## config.mk

```make
export PLATFORM = ihp-sg13g2
export DESIGN_NAME = stopwatch_counter
export DESIGN_NICKNAME = d
export VERILOG_FILES = /design/src/rtl/stopwatch_counter_pkg.sv /design/src/rtl/stopwatch_counter_bcd_digit.sv /design/src/rtl/stopwatch_counter.sv
export SDC_FILE = /design/constraint.sdc
export NUM_CORES = 1
export LEC_CHECK = 0
export ABC_AREA = 1
export BUFFER_PORTS_ARGS = -buffer_cell sg13g2_buf_2
export CAP_MARGIN = 10
export CORE_MARGIN = 24
export CORE_UTILIZATION = 50
export DETAILED_ROUTE_END_ITERATION = 7
export MAX_ROUTING_LAYER = Metal4
export PLACE_DENSITY = 0.75
export SETUP_SLACK_MARGIN = 0.5
export SYNTH_ARGS = -nofsm -noshare
export SYNTH_HDL_FRONTEND = slang
export SYNTH_HIERARCHICAL = 1
export SYNTH_SLANG_ARGS = --single-unit
```

## constraint.sdc

```tcl
create_clock -name clk -period 5.4 [get_ports clk]
set_input_delay 0.54 -clock clk [delete_from_list [all_inputs] [get_ports clk]]
set_output_delay 0.54 -clock clk [all_outputs]
set_load 0.05 [all_outputs]
```

## src/rtl/stopwatch_counter_pkg.sv

```systemverilog
// Shared stopwatch definitions: digit width, digit maxima and default clock rates.
package stopwatch_counter_pkg;

  localparam int DIGIT_W     = 4;
  localparam int MAX9        = 9;
  localparam int MAX5        = 5;
  localparam int CLK_HZ_DEF  = 100_000_000;
  localparam int TICK_HZ_DEF = 100;

  typedef logic [DIGIT_W-1:0] digit_t;

endpackage

```

## src/rtl/stopwatch_counter_bcd_digit.sv

```systemverilog
// One BCD digit of the time chain: counts 0..MAX when its carry-in is high,
// wraps to 0 and raises a combinational carry-out on the wrapping increment.
module bcd_digit
  import stopwatch_counter_pkg::*;
#(
  parameter int MAX = MAX9
) (
  input  logic   clk,
  input  logic   rst,
  input  logic   clear,
  input  logic   inc,
  output digit_t q,
  output logic   carry
);

  digit_t q_q;
  digit_t q_d;
  logic   at_max;

  assign at_max = (q_q == DIGIT_W'(MAX));
  assign carry  = inc && at_max;
  assign q      = q_q;

  // Next digit value: hold, increment, or wrap to zero at MAX.
  always_comb begin
    // NOTE: default assignment first, so every path drives q_d and no latch is inferred.
    q_d = q_q;
    if (inc) begin
      q_d = at_max ? '0 : q_q + DIGIT_W'(1);
    end
  end

  // Digit register; clear overrides any increment due on the same edge.
  always_ff @(posedge clk or posedge rst) begin
    // NOTE: non-blocking assignments keep every register sampling pre-edge values.
    if (rst) begin
      q_q <= '0;
    end else if (clear) begin
      q_q <= '0;
    end else begin
      q_q <= q_d;
    end
  end

endmodule

```

## src/rtl/stopwatch_counter.sv

```systemverilog
// Stopwatch timekeeping datapath: a prescaler turns enabled clock edges into
// hundredth-of-a-second advances that ripple through a MM:SS.cc BCD chain.
module stopwatch_counter
  import stopwatch_counter_pkg::*;
#(
  parameter int CLK_HZ  = CLK_HZ_DEF,
  parameter int TICK_HZ = TICK_HZ_DEF
) (
  input  logic   clk,
  input  logic   rst,
  input  logic   enable,
  input  logic   clear,
  output digit_t cs_ones,
  output digit_t cs_tens,
  output digit_t s_ones,
  output digit_t s_tens,
  output digit_t m_ones,
  output digit_t m_tens,
  output logic   tick,
  output logic   rollover
);

  localparam int DIV = CLK_HZ / TICK_HZ;
  localparam int PW  = $clog2(DIV);

  if (DIV < 2 || (CLK_HZ % TICK_HZ) != 0) begin : g_bad_div
    $error("stopwatch_counter: CLK_HZ/TICK_HZ must be an integer >= 2");
  end

  logic [PW-1:0] presc_q;
  logic [PW-1:0] presc_d;
  logic          advance;
  logic          tick_q;
  logic          tick_d;
  logic          rollover_q;
  logic          rollover_d;

  // Carries between digits; c_m_tens is the wrap of the whole display.
  logic c_cs_ones;
  logic c_cs_tens;
  logic c_s_ones;
  logic c_s_tens;
  logic c_m_ones;
  logic c_m_tens;

  assign advance = enable && (presc_q == PW'(DIV - 1));

  // Prescaler next state: clear wins, pause holds the partial tick.
  always_comb begin
    presc_d    = presc_q;
    tick_d     = advance && !clear;
    rollover_d = c_m_tens && !clear;
    if (clear) begin
      presc_d = '0;
    end else if (enable) begin
      presc_d = advance ? '0 : presc_q + PW'(1);
    end
  end

  // Prescaler and one-cycle tick/rollover pulse registers.
  always_ff @(posedge clk or posedge rst) begin
    if (rst) begin
      presc_q    <= '0;
      tick_q     <= 1'b0;
      rollover_q <= 1'b0;
    end else begin
      presc_q    <= presc_d;
      tick_q     <= tick_d;
      rollover_q <= rollover_d;
    end
  end

  bcd_digit #(.MAX(MAX9)) u_cs_ones (
    .clk(clk), .rst(rst), .clear(clear), .inc(advance),
    .q(cs_ones), .carry(c_cs_ones)
  );

  bcd_digit #(.MAX(MAX9)) u_cs_tens (
    .clk(clk), .rst(rst), .clear(clear), .inc(c_cs_ones),
    .q(cs_tens), .carry(c_cs_tens)
  );

  bcd_digit #(.MAX(MAX9)) u_s_ones (
    .clk(clk), .rst(rst), .clear(clear), .inc(c_cs_tens),
    .q(s_ones), .carry(c_s_ones)
  );

  bcd_digit #(.MAX(MAX5)) u_s_tens (
    .clk(clk), .rst(rst), .clear(clear), .inc(c_s_ones),
    .q(s_tens), .carry(c_s_tens)
  );

  bcd_digit #(.MAX(MAX9)) u_m_ones (
    .clk(clk), .rst(rst), .clear(clear), .inc(c_s_tens),
    .q(m_ones), .carry(c_m_ones)
  );

  bcd_digit #(.MAX(MAX5)) u_m_tens (
    .clk(clk), .rst(rst), .clear(clear), .inc(c_m_ones),
    .q(m_tens), .carry(c_m_tens)
  );

  assign tick     = tick_q;
  assign rollover = rollover_q;

endmodule

```

**After elaboration in Yosys (flattened, before gate mapping)**

Index checks and enable logic that the tools add are counted.
W data, S select, Z words.

- Muxes and demuxes: 21
- Equal/unequal tests: 7
- Reduce and logical (&&, ||, !) cells: 17
- $add $sub $neg: 7

Operator list:

| operator | number |
|---|---|
| $mux W4 | 18 |
| $mux W20 | 3 |
| $add A4 B1 Y4 const B | 6 |
| $add A20 B1 Y20 const B | 1 |
| $eq A20 B20 Y1 const B | 1 |
| $eq A4 B4 Y1 const B | 4 |
| $reduce_bool A2 Y1 | 7 |
| $logic_and A1 B1 Y1 | 9 |
| $eq A4 B3 Y1 const B | 2 |
| $logic_not A1 Y1 | 1 |

- Bits in registers: 46
- Output and inout port bits: 26
- Logic and storage cells: 61

**Longest topological paths before layout**

Gate-level depths: netlist (run 1).

- Word-level depth: 9
- Mapped depth: 24
- Gate-level depth less buffers: 24

**Modules after synthesis**

Netlist (run 1), hierarchy kept.

By module, submodules not included:

| module | sequential area each (um^2) | area each (um^2) | cells an instance | times used |
|---|---|---|---|---|
| stopwatch_counter | 1077.8 | 1994.0 | 131 | 1 |
| bcd_digit at u_cs_ones ... | 196.0 | 426.4 | 28 | 4 |
| bcd_digit at u_m_tens ... | 196.0 | 413.7 | 31 | 2 |

**Worst setup path after synthesis (run 1)**

No wires, ideal clock.

- Kind: in2reg
- Start: in enable
- End: reg rollover_q, in the netlist rollover
- Required time: 5.275 ns
- Library setup time: 0.125 ns
- Data arrival time: 2.709 ns
- Buffers on the path: 1
- Slack: 2.566 ns
- Stages: 22
- Path through: buf_1 inv_1 nor4_1 nand3_1 inv_1 nand3_1 nor2b_2 nand3_1 nor2b_2 nand3_1 nor2b_2 nand2_1 inv_1 nand3_1 inv_1 nand3_1 nor2b_2 nand2_1 inv_1 nand3_1 inv_1 nor2b_1

- Longest elaborated chain between the ends: 8

Ends and longest elaborated chain:

| what | RTL line | source |
|---|---|---|
| from (decl) | stopwatch_counter.sv:11 | `input logic enable,` |
| $logic_and A1 B1 Y1 | stopwatch_counter.sv:46 | `assign advance = enable && (presc_q == PW'(DIV - 1));` |
| via advance | stopwatch_counter.sv:32 | `logic advance;` |
| $logic_and A1 B1 Y1 | stopwatch_counter_bcd_digit.sv:21 | `assign carry = inc && at_max;` |
| via c_cs_ones | stopwatch_counter.sv:39 | `logic c_cs_ones;` |
| $logic_and A1 B1 Y1 | stopwatch_counter_bcd_digit.sv:21 |  |
| via c_cs_tens | stopwatch_counter.sv:40 | `logic c_cs_tens;` |
| $logic_and A1 B1 Y1 | stopwatch_counter_bcd_digit.sv:21 |  |
| via c_s_ones | stopwatch_counter.sv:41 | `logic c_s_ones;` |
| $logic_and A1 B1 Y1 | stopwatch_counter_bcd_digit.sv:21 |  |
| via c_s_tens | stopwatch_counter.sv:42 | `logic c_s_tens;` |
| $logic_and A1 B1 Y1 | stopwatch_counter_bcd_digit.sv:21 |  |
| via c_m_ones | stopwatch_counter.sv:43 | `logic c_m_ones;` |
| $logic_and A1 B1 Y1 | stopwatch_counter_bcd_digit.sv:21 |  |
| via c_m_tens | stopwatch_counter.sv:44 | `logic c_m_tens;` |
| $logic_and A1 B1 Y1 | stopwatch_counter.sv:52 | `rollover_d = c_m_tens && !clear;` |
| via rollover_d | stopwatch_counter.sv:36 | `logic rollover_d;` |
| to (signal assigned) | stopwatch_counter.sv:69 | `rollover_q <= rollover_d;` |
| to (decl) | stopwatch_counter.sv:35 | `logic rollover_q;` |

The timed path passes the listed nets, and every way through them passes these cells.
A chain may end at the register's enable or synchronous reset.

**Worst setup path in the final report (run 1)**

Same ends and word-level chain as after synthesis.

==> results.py, run 1 <==
metrics = {
    "run_status": {
        "status": "complete, no violations",
    },
    "final_layout": {
        "fin_util": 0.5753,
        "nNetsFinal": 353,
        "n_fill_cell": 470,
        "drive_gt1_frac": 0.2693,
        "final_cell_mix": "55 x inv_1, 46 x dfrbpq_1, 29 x nand2_1, 29 x buf_2, 24 x nor2_1",
        "seqCellArea_um2": 2253,
        "mostFrequentLayoutCell": "inv_1",
        "diodes": 0,
        "multi_input_area_um2": 1970,
        "fin_area_um2": 4961,
        "area_growth_pct": 9.579,
    },
    "logic_synthesis": {
        "synth.distinct_cells": 24,
        "synth_compound_area_frac": 0.05489,
        "synth_xor_area_frac": 0.01924,
        "yosys.area.top_type": "dfrbpq_1",
        "synth_comb_area_leader": "simple AND/OR/NAND/NOR gates",
        "avgSynthCellArea_um2": 14.84,
        "synthMuxAreaShare": 0,
        "ys_ff_latch": 46,
        "synth_top_area_share": 0.4978,
        "yosysWarnings": 9,
        "synth_area_um2": 4527,
        "synth.net_count": 309,
        "syn_inst": 305,
        "yosysSeqAreaShare": 0.4978,
        "synth_area_leaders": "dfrbpq_1 50%, inv_1 6.4%, nand2_2 5.5%, nand2_1 4.6%, nand3_1 4.2%",
        "yosys.area_share.simple": 0.3611,
    },
    "clocking": {
        "numCtsBuffers": 9,
        "clk_pin_slew_worst_paths_ns": 0.04,
        "cts_setup_buffers": 0,
        "tritoncts": "done",
        "cts_hold_buffers": 0,
        "clockRootBuffer": "buf_4",
        "cts-resized-gates": 0,
        "cts_buffer_depth": 2,
        "h-tree-depth": 3,
        "insertion_delay_ns": 0.23,
        "cts.sinks": 46,
    },
    "worst_setup_path": {
        "crit_fanout": 8,
        "crit_top_cell": "nand3_1",
        "cpPeakStageDelay_ns": 0.19,
        "crit_family": "simple AND/OR/NAND/NOR gates",
        "crit_path_start_kind": "input pin",
        "cp_slowest_cell": "nor4_1",
        "critical_path_buf_inv_count": 7,
        "worstSetupPathType": "input pin to register",
        "crit_path_end_kind": "register",
        "path_cells": "buf_2 -> inv_1 -> nor4_1 -> nand3_1 -> inv_1 -> nand3_1 -> nor2b_2 -> nand3_1 -> nor2b_2 -> nand3_1 -> nor2b_2 -> nand2_1 -> inv_1 -> nand3_1 -> inv_1 -> nand3_1 -> nor2b_2 -> nand2_1 -> inv_1 -> nand3_1 -> inv_1 -> nor2b_1",
        "arrival_ns": 2.98,
        "worstPathRequired_ns": 5.50,
    },
    "drt": {
        "drt_wl_total_mm": 7.082,
        "wl_per_cell_um": 20.29,
        "wl_metal4_um": 144,
        "metal3_length_mm": 3.000,
        "dr.pass1.iters": 4,
        "drc_errors": 0,
        "wl_metal2_mm": 3.936,
        "drt-initial-drc-count": 143,
        "antenna_left": 0,
        "via_per_inst": 5.585,
        "num_vias": 1949,
    },
    "power": {
        "p_leak_nw": 251.1,
        "combPwrFrac": 0.031,
        "p_sw_frac": 0.1380,
        "power.net_switching_uw": 84.69,
        "p_int_uw": 528.8,
        "total_power_uw": 613.8,
        "clockPowerShare": 0.217,
        "seqPwrFrac": 0.751,
        "power_density_nw_per_um2": 123.7,
        "peakVddDrop_mv": 1.675,
    },
    "die": {
        "io_pins": 30,
        "die_area_um2": 20490,
        "fp.coreArea_um2": 8622,
        "die_w_um": 143.2,
        "row_count": 24,
        "die_h_um": 143.2,
        "start_util": 0.5250,
        "taps": 0,
    },
    "global_route": {
        "grt_use_total": 0.07216,
        "antenna_found_initial": 0,
        "grt_pass1_wl_mm": 12.04,
        "grt_pass1_vias": 2090,
        "grt-ovfl-total": 0,
        "grt_max_degree": 9,
    },
    "timing": {
        "maxSlewViolCount": 0,
        "hold-worst-slack_ns": 0.2886,
        "period_needed_ns": 2.881,
        "rsz0062_at_grt": "false",
        "hold_violations": 0,
        "setup_viol_count_final": 0,
        "relSlewSlack": 0.9022,
        "max_clock_freq_mhz": 347.1,
        "drv_fanout": 0,
        "worst_pin_slew_ns": 0.2452,
        "fin_crit_sh": 0.5336,
        "finClkSkew_ns": 0.007375,
        "tns_ns": 0,
    },
    "placed_design": {
        "place_congestion": 0.5706,
        "io_buffers": 29,
        "hpwl_mm": 5.643,
        "postPlaceCellArea_um2": 4819,
    },
    "run": {
        "maxCapViolations": 0,
    },
    "hold_path": {
        "holdCritPathClass": "register to register",
    },
}
[worst reg2reg max path, stage delays in order (launching register included)]
cell      delay [ns]
dfrbpq_1        0.18
inv_1           0.07
nor2_1          0.07
nand3_1         0.08
nor4_1          0.13
nand3_1         0.20
inv_1           0.13
nand3_1         0.12
nor2b_2         0.13
nand3_1         0.12
nor2b_2         0.12
nand3_1         0.12
nor2b_2         0.12
nand2_1         0.08
inv_1           0.05
nand3_1         0.11
inv_1           0.12
nand3_1         0.12
nor2b_2         0.12
nand2_1         0.07
inv_1           0.05
nand3_1         0.12
inv_1           0.05
nor2b_1         0.09
[registers in the layout, indices dropped and copies added, names as in the netlist]
signal and count:
presc_q 20, u_m_ones/q 4, u_cs_tens/q 4, tick 1, u_s_tens/q 4, u_s_ones/q 4, rollover 1, u_m_tens/q 4
u_cs_ones/q 4
[per-stage QoR]
| stage | setup slack [ns] | cells |
|---|---|---|
| 6_report | 2.519 | 349 |
| 5_1_grt | 2.267 | 349 |
| 4_1_cts | 2.552 | 349 |
| 3_5_place_dp | 2.318 | 338 |
| 3_3_place_gp | 2.490 | 338 |
| 2_1_floorplan | 2.566 | 305 |
[Yosys cell counts]
cell,n
nand2b_2,2
a22oi_1,2
nor2_1,24
nor4_1,2
and3_1,2
buf_1,2
a21o_1,1
nor2b_2,14
nor2_2,15
nand2_1,29
xnor2_1,6
nor2b_1,20
nor3_2,2
inv_1,53
a221oi_1,1
o21ai_1,13
nand4_1,4
nand2b_1,2
nand3_1,21
nand2_2,23
dfrbpq_1,46
a21oi_1,9
nand3b_1,2
nor3_1,10
[cells by family (layout without fill, tap and decap cells)]
kind of cell	Yosys count	in the layout
AO/OA/AOI/OAI	26	26
XOR/XNOR	6	6
buffers and inverters	55	99
flip-flops	46	46
AND/OR/NAND/NOR	172	172
[power groups by stage]
stage | Sequential, mW | Combinational, mW | Clock, mW
6_report | 0.461 | 0.0193 | 0.133
5_1_grt | 0.460 | 0.0217 | 0.155
4_1_cts | 0.461 | 0.0196 | 0.138
3_5_place_dp | 0.467 | 0.0195 | 0
3_3_place_gp | 0.467 | 0.0190 | 0
2_1_floorplan | 0.467 | 0.0129 | 0
[final timing paths]
kind	startpoint	endpoint	slack, ns	depth (start not counted)
max	enable	rollover$_DFF_PP0_	2.52	22
min	presc_q[19]$_DFFE_PP0P_	presc_q[19]$_DFFE_PP0P_	0.29	2
max reg2reg	presc_q[14]$_DFFE_PP0P_	rollover$_DFF_PP0_	2.72	23
min reg2reg	presc_q[19]$_DFFE_PP0P_	presc_q[19]$_DFFE_PP0P_	0.29	2
max in group asynchronous	rst	presc_q[16]$_DFFE_PP0P_	4.11	4
min in group asynchronous	rst	u_m_ones/q[2]$_DFFE_PP0P_	0.66	2
[layout make-up]
type | instances | area share
Clock inverter | 2 | 0.002195
Clock buffer | 9 | 0.02634
Timing Repair Buffer | 35 | 0.06181
Multi-Input combinational cell | 204 | 0.3972
Sequential cell | 46 | 0.4543
Inverter | 53 | 0.05816
[per-layer routing]
layer | track usage | vias to the layer above | share of wire
Metal5 | - | - | 0
Metal4 | 0 | 0 | 0.020
Metal3 | 0.08304 | 29 | 0.42
Metal2 | 0.1302 | 841 | 0.56
Metal1 | - | 1079 | -
(Power assumes the default switching activity.)
==> run 2, diff against run 1 <==
PLACE_DENSITY = 0.78   (was 0.75)
clock period = 2.4 ns   (was 5.4 ns; I/O delays follow)
==> results.py, run 2 (synthesized netlist as in run 1, its figures left out) <==
metrics = {
    "global_route": {
        "grt_use_total": 0.07646,
        "grt-ovfl-total": 0,
        "grt_pass1_wl_mm": 12.81,
        "antenna_found_initial": 0,
        "grt_pass1_vias": 2133,
        "grt_max_degree": 9,
    },
    "run": {
        "maxCapViolations": 0,
    },
    "timing": {
        "worst_pin_slew_ns": 0.2999,
        "relSlewSlack": 0.8804,
        "drv_fanout": 0,
        "rsz0062_at_grt": "true",
        "tns_ns": 0,
        "period_needed_ns": 2.161,
        "max_clock_freq_mhz": 462.8,
        "finClkSkew_ns": 0.006571,
        "fin_crit_sh": 0.9002,
        "setup_viol_count_final": 0,
        "setup_slack_ns": 0.2394,
        "hold_violations": 0,
        "maxSlewViolCount": 0,
    },
    "final_layout": {
        "top_register": "presc_q",
        "area_growth_pct": 16.87,
        "diodes": 0,
        "n_fill_cell": 469,
        "final_cell_mix": "44 x inv_1, 42 x dfrbpq_1, 36 x buf_1",
        "drive_gt1_frac": 0.3168,
        "nNetsFinal": 381,
        "mostFrequentLayoutCell": "inv_1",
        "largest_reg_flops": 20,
        "seqCellArea_um2": 2261,
        "multi_input_area_um2": 2018,
        "fin_area_um2": 5291,
    },
    "power": {
        "power_density_nw_per_um2": 267.6,
        "power.net_switching_uw": 202.4,
        "seqPwrFrac": 0.732,
        "total_power_mw": 1.416,
        "p_leak_nw": 230.4,
        "p_int_mw": 1.213,
        "p_sw_frac": 0.1430,
        "combPwrFrac": 0.032,
        "peakVddDrop_mv": 3.108,
        "clockPowerShare": 0.236,
    },
    "placed_design": {
        "place_congestion": 0.5804,
        "io_buffers": 29,
        "hpwl_mm": 5.770,
        "place_ws_ns": 0.1503,
        "postPlaceCellArea_um2": 4883,
    },
    "worst_setup_path": {
        "worstSetupPathType": "register to register",
        "endpoint": "u_s_tens/q[2]$_DFFE_PP0P_",
        "r2r_setup_slack_ns": 0.24,
        "arrival_ns": 2.29,
        "timing.critical_path.from": "presc_q[7]$_DFFE_PP0P_",
        "crit_path_start_kind": "register",
        "r2r_end": "u_s_tens/q[2]$_DFFE_PP0P_",
        "crit-reg2reg-launch": "presc_q[7]$_DFFE_PP0P_",
        "r2r_cells": 24,
        "worstPathRequired_ns": 2.53,
        "crit_fanout": 3,
        "crit_path_end_kind": "register",
    },
    "die": {
        "die_h_um": 143.2,
        "io_pins": 30,
        "fp.coreArea_um2": 8622,
        "start_util": 0.5250,
        "die_area_um2": 20490,
        "taps": 0,
        "row_count": 24,
        "die_w_um": 143.2,
    },
    "drt": {
        "metal3_length_mm": 3.247,
        "via_per_inst": 5.715,
        "drt_wl_total_mm": 7.827,
        "antenna_left": 0,
        "drc_errors": 0,
        "wl_per_cell_um": 20.49,
        "wl_metal4_um": 236,
        "drt-initial-drc-count": 127,
        "dr.pass1.iters": 4,
        "wl_metal2_mm": 4.344,
        "num_vias": 2183,
    },
    "clocking": {
        "insertion_delay_ns": 0.23,
        "numCtsBuffers": 9,
        "cts_hold_buffers": 0,
        "cts.sinks": 46,
        "clk_pin_slew_worst_paths_ns": 0.05,
        "h-tree-depth": 3,
        "tritoncts": "done",
        "cts_buffer_depth": 2,
        "clockRootBuffer": "buf_4",
    },
    "hold_path": {
        "holdCritPathClass": "input pin to register",
        "whs_path_depth": 2,
    },
    "run_status": {
        "status": "complete, no violations",
    },
}
run 2: cell types whose count changed in the layout (fill, tap and decap cells not counted), moves of 3 or more:
| cell | change |
|---|---|
| buf_1 | +30 |
| inv_1 | -11 |
| inv_2 | +8 |
| dfrbpq_1 | -4 |
| dfrbpq_2 | +4 |
| buf_2 | +3 |
| inv_4 | +3 |
| nand2_1 | -3 |
| nand2_2 | +3 |
run 2: cell type report:
type	count	share of cell area
clock buffers	14	0.03155
clock inverters	2	0.002058
inverters	53	0.06036
multi-input cells	204	0.3813
flip-flops and latches	46	0.4273
repair buffers	63	0.09739
run 2: metal layers:
metal   track usage  up-vias  share of wire
Metal1            -     1143              -
Metal2       0.1405      988           0.56
Metal3      0.08480       52           0.41
Metal4     0.001604        0          0.030
Metal5            -        -              0
run 2: power groups by stage:
stage          Combinational [mW]  Clock [mW]  Sequential, mW
2_1_floorplan              0.0300           0            1.05
3_3_place_gp               0.0432           0            1.05
3_5_place_dp               0.0442           0            1.05
4_1_cts                    0.0445       0.346            1.04
5_1_grt                    0.0500       0.379            1.04
6_report                   0.0450       0.334            1.04
run 2: what timing repair did:
action,4_1_cts,5_1_grt
pin swaps,11,7
endpoints found under the setup margin,8,12
resized for setup,6,15
endpoints found under the hold margin,0,0
setup buffers,17,6
run 2: how the worst min path moves through the flow:
stage / startpoint / slack (ns) / end
floorplan: presc_q[19]$_DFFE_PP0P_ / 0.27 / presc_q[19]$_DFFE_PP0P_
global placement: presc_q[19]$_DFFE_PP0P_ / 0.27 / presc_q[19]$_DFFE_PP0P_
detailed placement: presc_q[19]$_DFFE_PP0P_ / 0.29 / presc_q[19]$_DFFE_PP0P_
CTS: enable / 0.24 / presc_q[5]$_DFFE_PP0P_
global route: enable / 0.24 / presc_q[5]$_DFFE_PP0P_
finish: enable / 0.26 / presc_q[5]$_DFFE_PP0P_
run 2: critical path, cell delays in order (launching register included):
cell	delay, ns
dfrbpq_2	0.20
inv_4	0.03
nand4_1	0.13
nor4_2	0.16
nand3_1	0.14
inv_2	0.05
nand3_1	0.10
nor2b_2	0.06
nand3_1	0.09
nor2b_2	0.07
nand3_1	0.10
nor2b_2	0.08
nand2_2	0.06
inv_2	0.03
nand3_1	0.12
buf_1	0.11
buf_1	0.07
buf_1	0.06
buf_1	0.06
buf_1	0.06
buf_1	0.07
buf_1	0.06
buf_2	0.08
nand3_1	0.04
nor2b_1	0.04
run 2: metrics by stage:
stage / cells / utilization / hold slack, ns
finish: 382 / 0.6136 / 0.2586
global route: 382 / 0.6136 / 0.2364
CTS: 376 / 0.6037 / 0.2443
detailed placement: 343 / 0.5663 / 0.2922
global placement: 343 / 0.5663 / 0.2745
floorplan: 305 / - / 0.2650
==> run 3, diff against run 2 <==
--- a/config.mk
+++ b/config.mk
@@ -10,7 +10,6 @@
 export CAP_MARGIN = 10
-export CORE_MARGIN = 24
-export CORE_UTILIZATION = 50
+export CORE_UTILIZATION = 45
 export DETAILED_ROUTE_END_ITERATION = 7
 export MAX_ROUTING_LAYER = Metal4
-export PLACE_DENSITY = 0.78
+export PLACE_DENSITY = 0.72
 export SETUP_SLACK_MARGIN = 0.5
--- a/constraint.sdc
+++ b/constraint.sdc
@@ -3,2 +3,2 @@
 set_output_delay 0.24 -clock clk [all_outputs]
-set_load 0.05 [all_outputs]
+set_load 0.1 [all_outputs]
==> results.py, run 3 (synthesized netlist as in run 1, its figures left out) <==
metrics = {
    "run_status": {
        "status": "complete, no violations",
    },
    "drt": {
        "drt_wl_total_mm": 8.202,
        "drt-initial-drc-count": 109,
        "antenna_left": 0,
        "via_per_inst": 5.409,
        "num_vias": 2234,
        "drc_errors": 0,
        "wl_per_cell_um": 19.86,
        "dr.pass1.iters": 4,
    },
    "final_layout": {
        "area_growth_pct": 24.81,
        "mostFrequentLayoutCell": "buf_1",
        "largest_reg_flops": 20,
        "n_fill_cell": 546,
        "multi_input_area_um2": 2050,
        "drive_gt1_frac": 0.3414,
        "diodes": 0,
        "final_cell_mix": "59 x buf_1, 43 x inv_1, 41 x dfrbpq_1",
        "nNetsFinal": 412,
        "seqCellArea_um2": 2263,
        "top_register": "presc_q",
        "stdcell_count": 413,
    },
    "die": {
        "start_util": 0.4614,
        "io_pins": 30,
        "die_w_um": 135.3,
        "fp.coreArea_um2": 9812,
        "die_area_um2": 18310,
        "taps": 0,
        "row_count": 26,
        "die_h_um": 135.3,
    },
    "timing": {
        "rsz0062_at_grt": "true",
        "max_clock_freq_mhz": 440.5,
        "maxSlewViolCount": 0,
        "hold_violations": 0,
        "relSlewSlack": 0.8979,
        "worst_pin_slew_ns": 0.2559,
        "fin_crit_sh": 0.9459,
        "finClkSkew_ns": 0.005765,
        "setup_viol_count_final": 0,
        "drv_fanout": 0,
        "period_needed_ns": 2.270,
    },
    "power": {
        "power_density_nw_per_um2": 252.6,
        "peakVddDrop_mv": 3.757,
        "p_leak_nw": 291.0,
        "total_power_mw": 1.427,
    },
    "global_route": {
        "antenna_found_initial": 0,
        "grt_use_total": 0.08666,
        "grt_pass1_vias": 2176,
        "grt_pass1_wl_mm": 12.82,
        "grt_max_degree": 9,
        "grt-ovfl-total": 0,
    },
    "clocking": {
        "clockRootBuffer": "buf_4",
        "numCtsBuffers": 9,
        "h-tree-depth": 3,
        "cts.sinks": 46,
        "cts_hold_buffers": 0,
        "cts_buffer_depth": 2,
        "clk_pin_slew_worst_paths_ns": 0.05,
        "insertion_delay_ns": 0.23,
        "tritoncts": "done",
    },
    "placed_design": {
        "io_buffers": 29,
        "dp.cells": 342,
        "hpwl_mm": 5.384,
        "place_congestion": 0.5931,
    },
    "worst_setup_path": {
        "cpPeakStageDelay_ns": 0.21,
        "crit_fanout": 3,
        "arrival_ns": 2.40,
        "worstPathRequired_ns": 2.53,
        "crit_path_start_kind": "register",
        "crit_path_end_kind": "register",
        "cp_slowest_cell": "dfrbpq_2",
        "worstSetupPathType": "register to register",
        "path_cells": "inv_4 -> nand4_1 -> nor4_2 -> nand3_1 -> inv_2 -> nand3_1 -> nor2b_2 -> nand3_1 -> nor2b_2 -> nand3_1 -> nor2b_2 -> nand2_2 -> inv_2 -> nand3_1 -> buf_1 -> buf_1 -> buf_1 -> buf_1 -> buf_1 -> buf_1 -> buf_2 -> buf_8 -> nand3_1 -> nor2b_2",
    },
    "run": {
        "maxCapViolations": 0,
    },
    "hold_path": {
        "holdCritPathClass": "input pin to register",
    },
}
[run 3: cell types whose count changed in the layout (fill, tap and decap cells not counted), sizes merged]
cell,delta
buf,+31
[run 3: worst paths after layout]
check / slack (ns) / startpoint / cells past startpoint / to
hold reg to reg: 0.29 / presc_q[19]$_DFFE_PP0P_ / 2 / presc_q[19]$_DFFE_PP0P_
min in group asynchronous: 0.36 / rst / 2 / u_s_ones/q[0]$_DFFE_PP0P_
setup reg to reg: 0.13 / presc_q[10]$_DFFE_PP0P_ / 24 / u_s_tens/q[2]$_DFFE_PP0P_
setup / recovery: 0.13 / presc_q[10]$_DFFE_PP0P_ / 24 / u_s_tens/q[2]$_DFFE_PP0P_
max in group asynchronous: 1.65 / rst / 3 / presc_q[18]$_DFFE_PP0P_
hold / removal: 0.25 / enable / 2 / presc_q[5]$_DFFE_PP0P_
[run 3: layout make-up]
class                   count  area share
flip-flops and latches     46      0.4005
inverters                  53     0.05620
clock inverters             2    0.001927
clock buffers              14     0.02954
multi-input cells         204      0.3629
repair buffers             94      0.1490
[run 3: worst max-delay path: cells and delay by family, from the launching register on]
family                 cells  cell delay (ns)
AND/OR/NAND/NOR           13             1.23
buffers and inverters     11             0.72
flip-flops                 1             0.21
[run 3: repair_timing]
| item | 4_1_cts | 5_1_grt |
|---|---|---|
| gates resized for setup | 9 | 37 |
| pin swaps | 8 | 10 |
| setup buffers | 45 | 10 |
| endpoints found under the setup margin | 9 | 23 |
[run 3: metrics by stage]
| stage | cell area, um^2 | setup slack [ns] | hold slack (ns) | util | setup TNS [ns] |
|---|---|---|---|---|---|
| global route | 5650 | -0.007945 | 0.2546 | 0.5758 | -0.007945 |
| detailed placement | 4875 | 0.1239 | 0.2829 | 0.4969 | 0 |
| finish | 5650 | 0.1298 | 0.2544 | 0.5758 | 0 |
| floorplan | 4561 | 0.009049 | 0.2650 | - | 0 |
| CTS | 5401 | 0.3411 | 0.2493 | 0.5505 | 0 |
| global placement | 4875 | 0.1623 | 0.2787 | 0.4969 | 0 |
[run 3: report_power, final]
group	total [mW]	internal (mW)	switching, mW
registers	1.04	1.04	0.00143
logic	0.0458	0.0140	0.0317
clock network	0.345	0.164	0.180
total	1.43	1.21	0.214
[run 3: metal layers]
layer | global-route usage | wire length, um | vias to the layer above
Metal5 | - | 0 | -
Metal4 | 0.001810 | 289 | 0
Metal3 | 0.09086 | 3333 | 42
Metal2 | 0.1660 | 4579 | 983
Metal1 | - | - | 1209
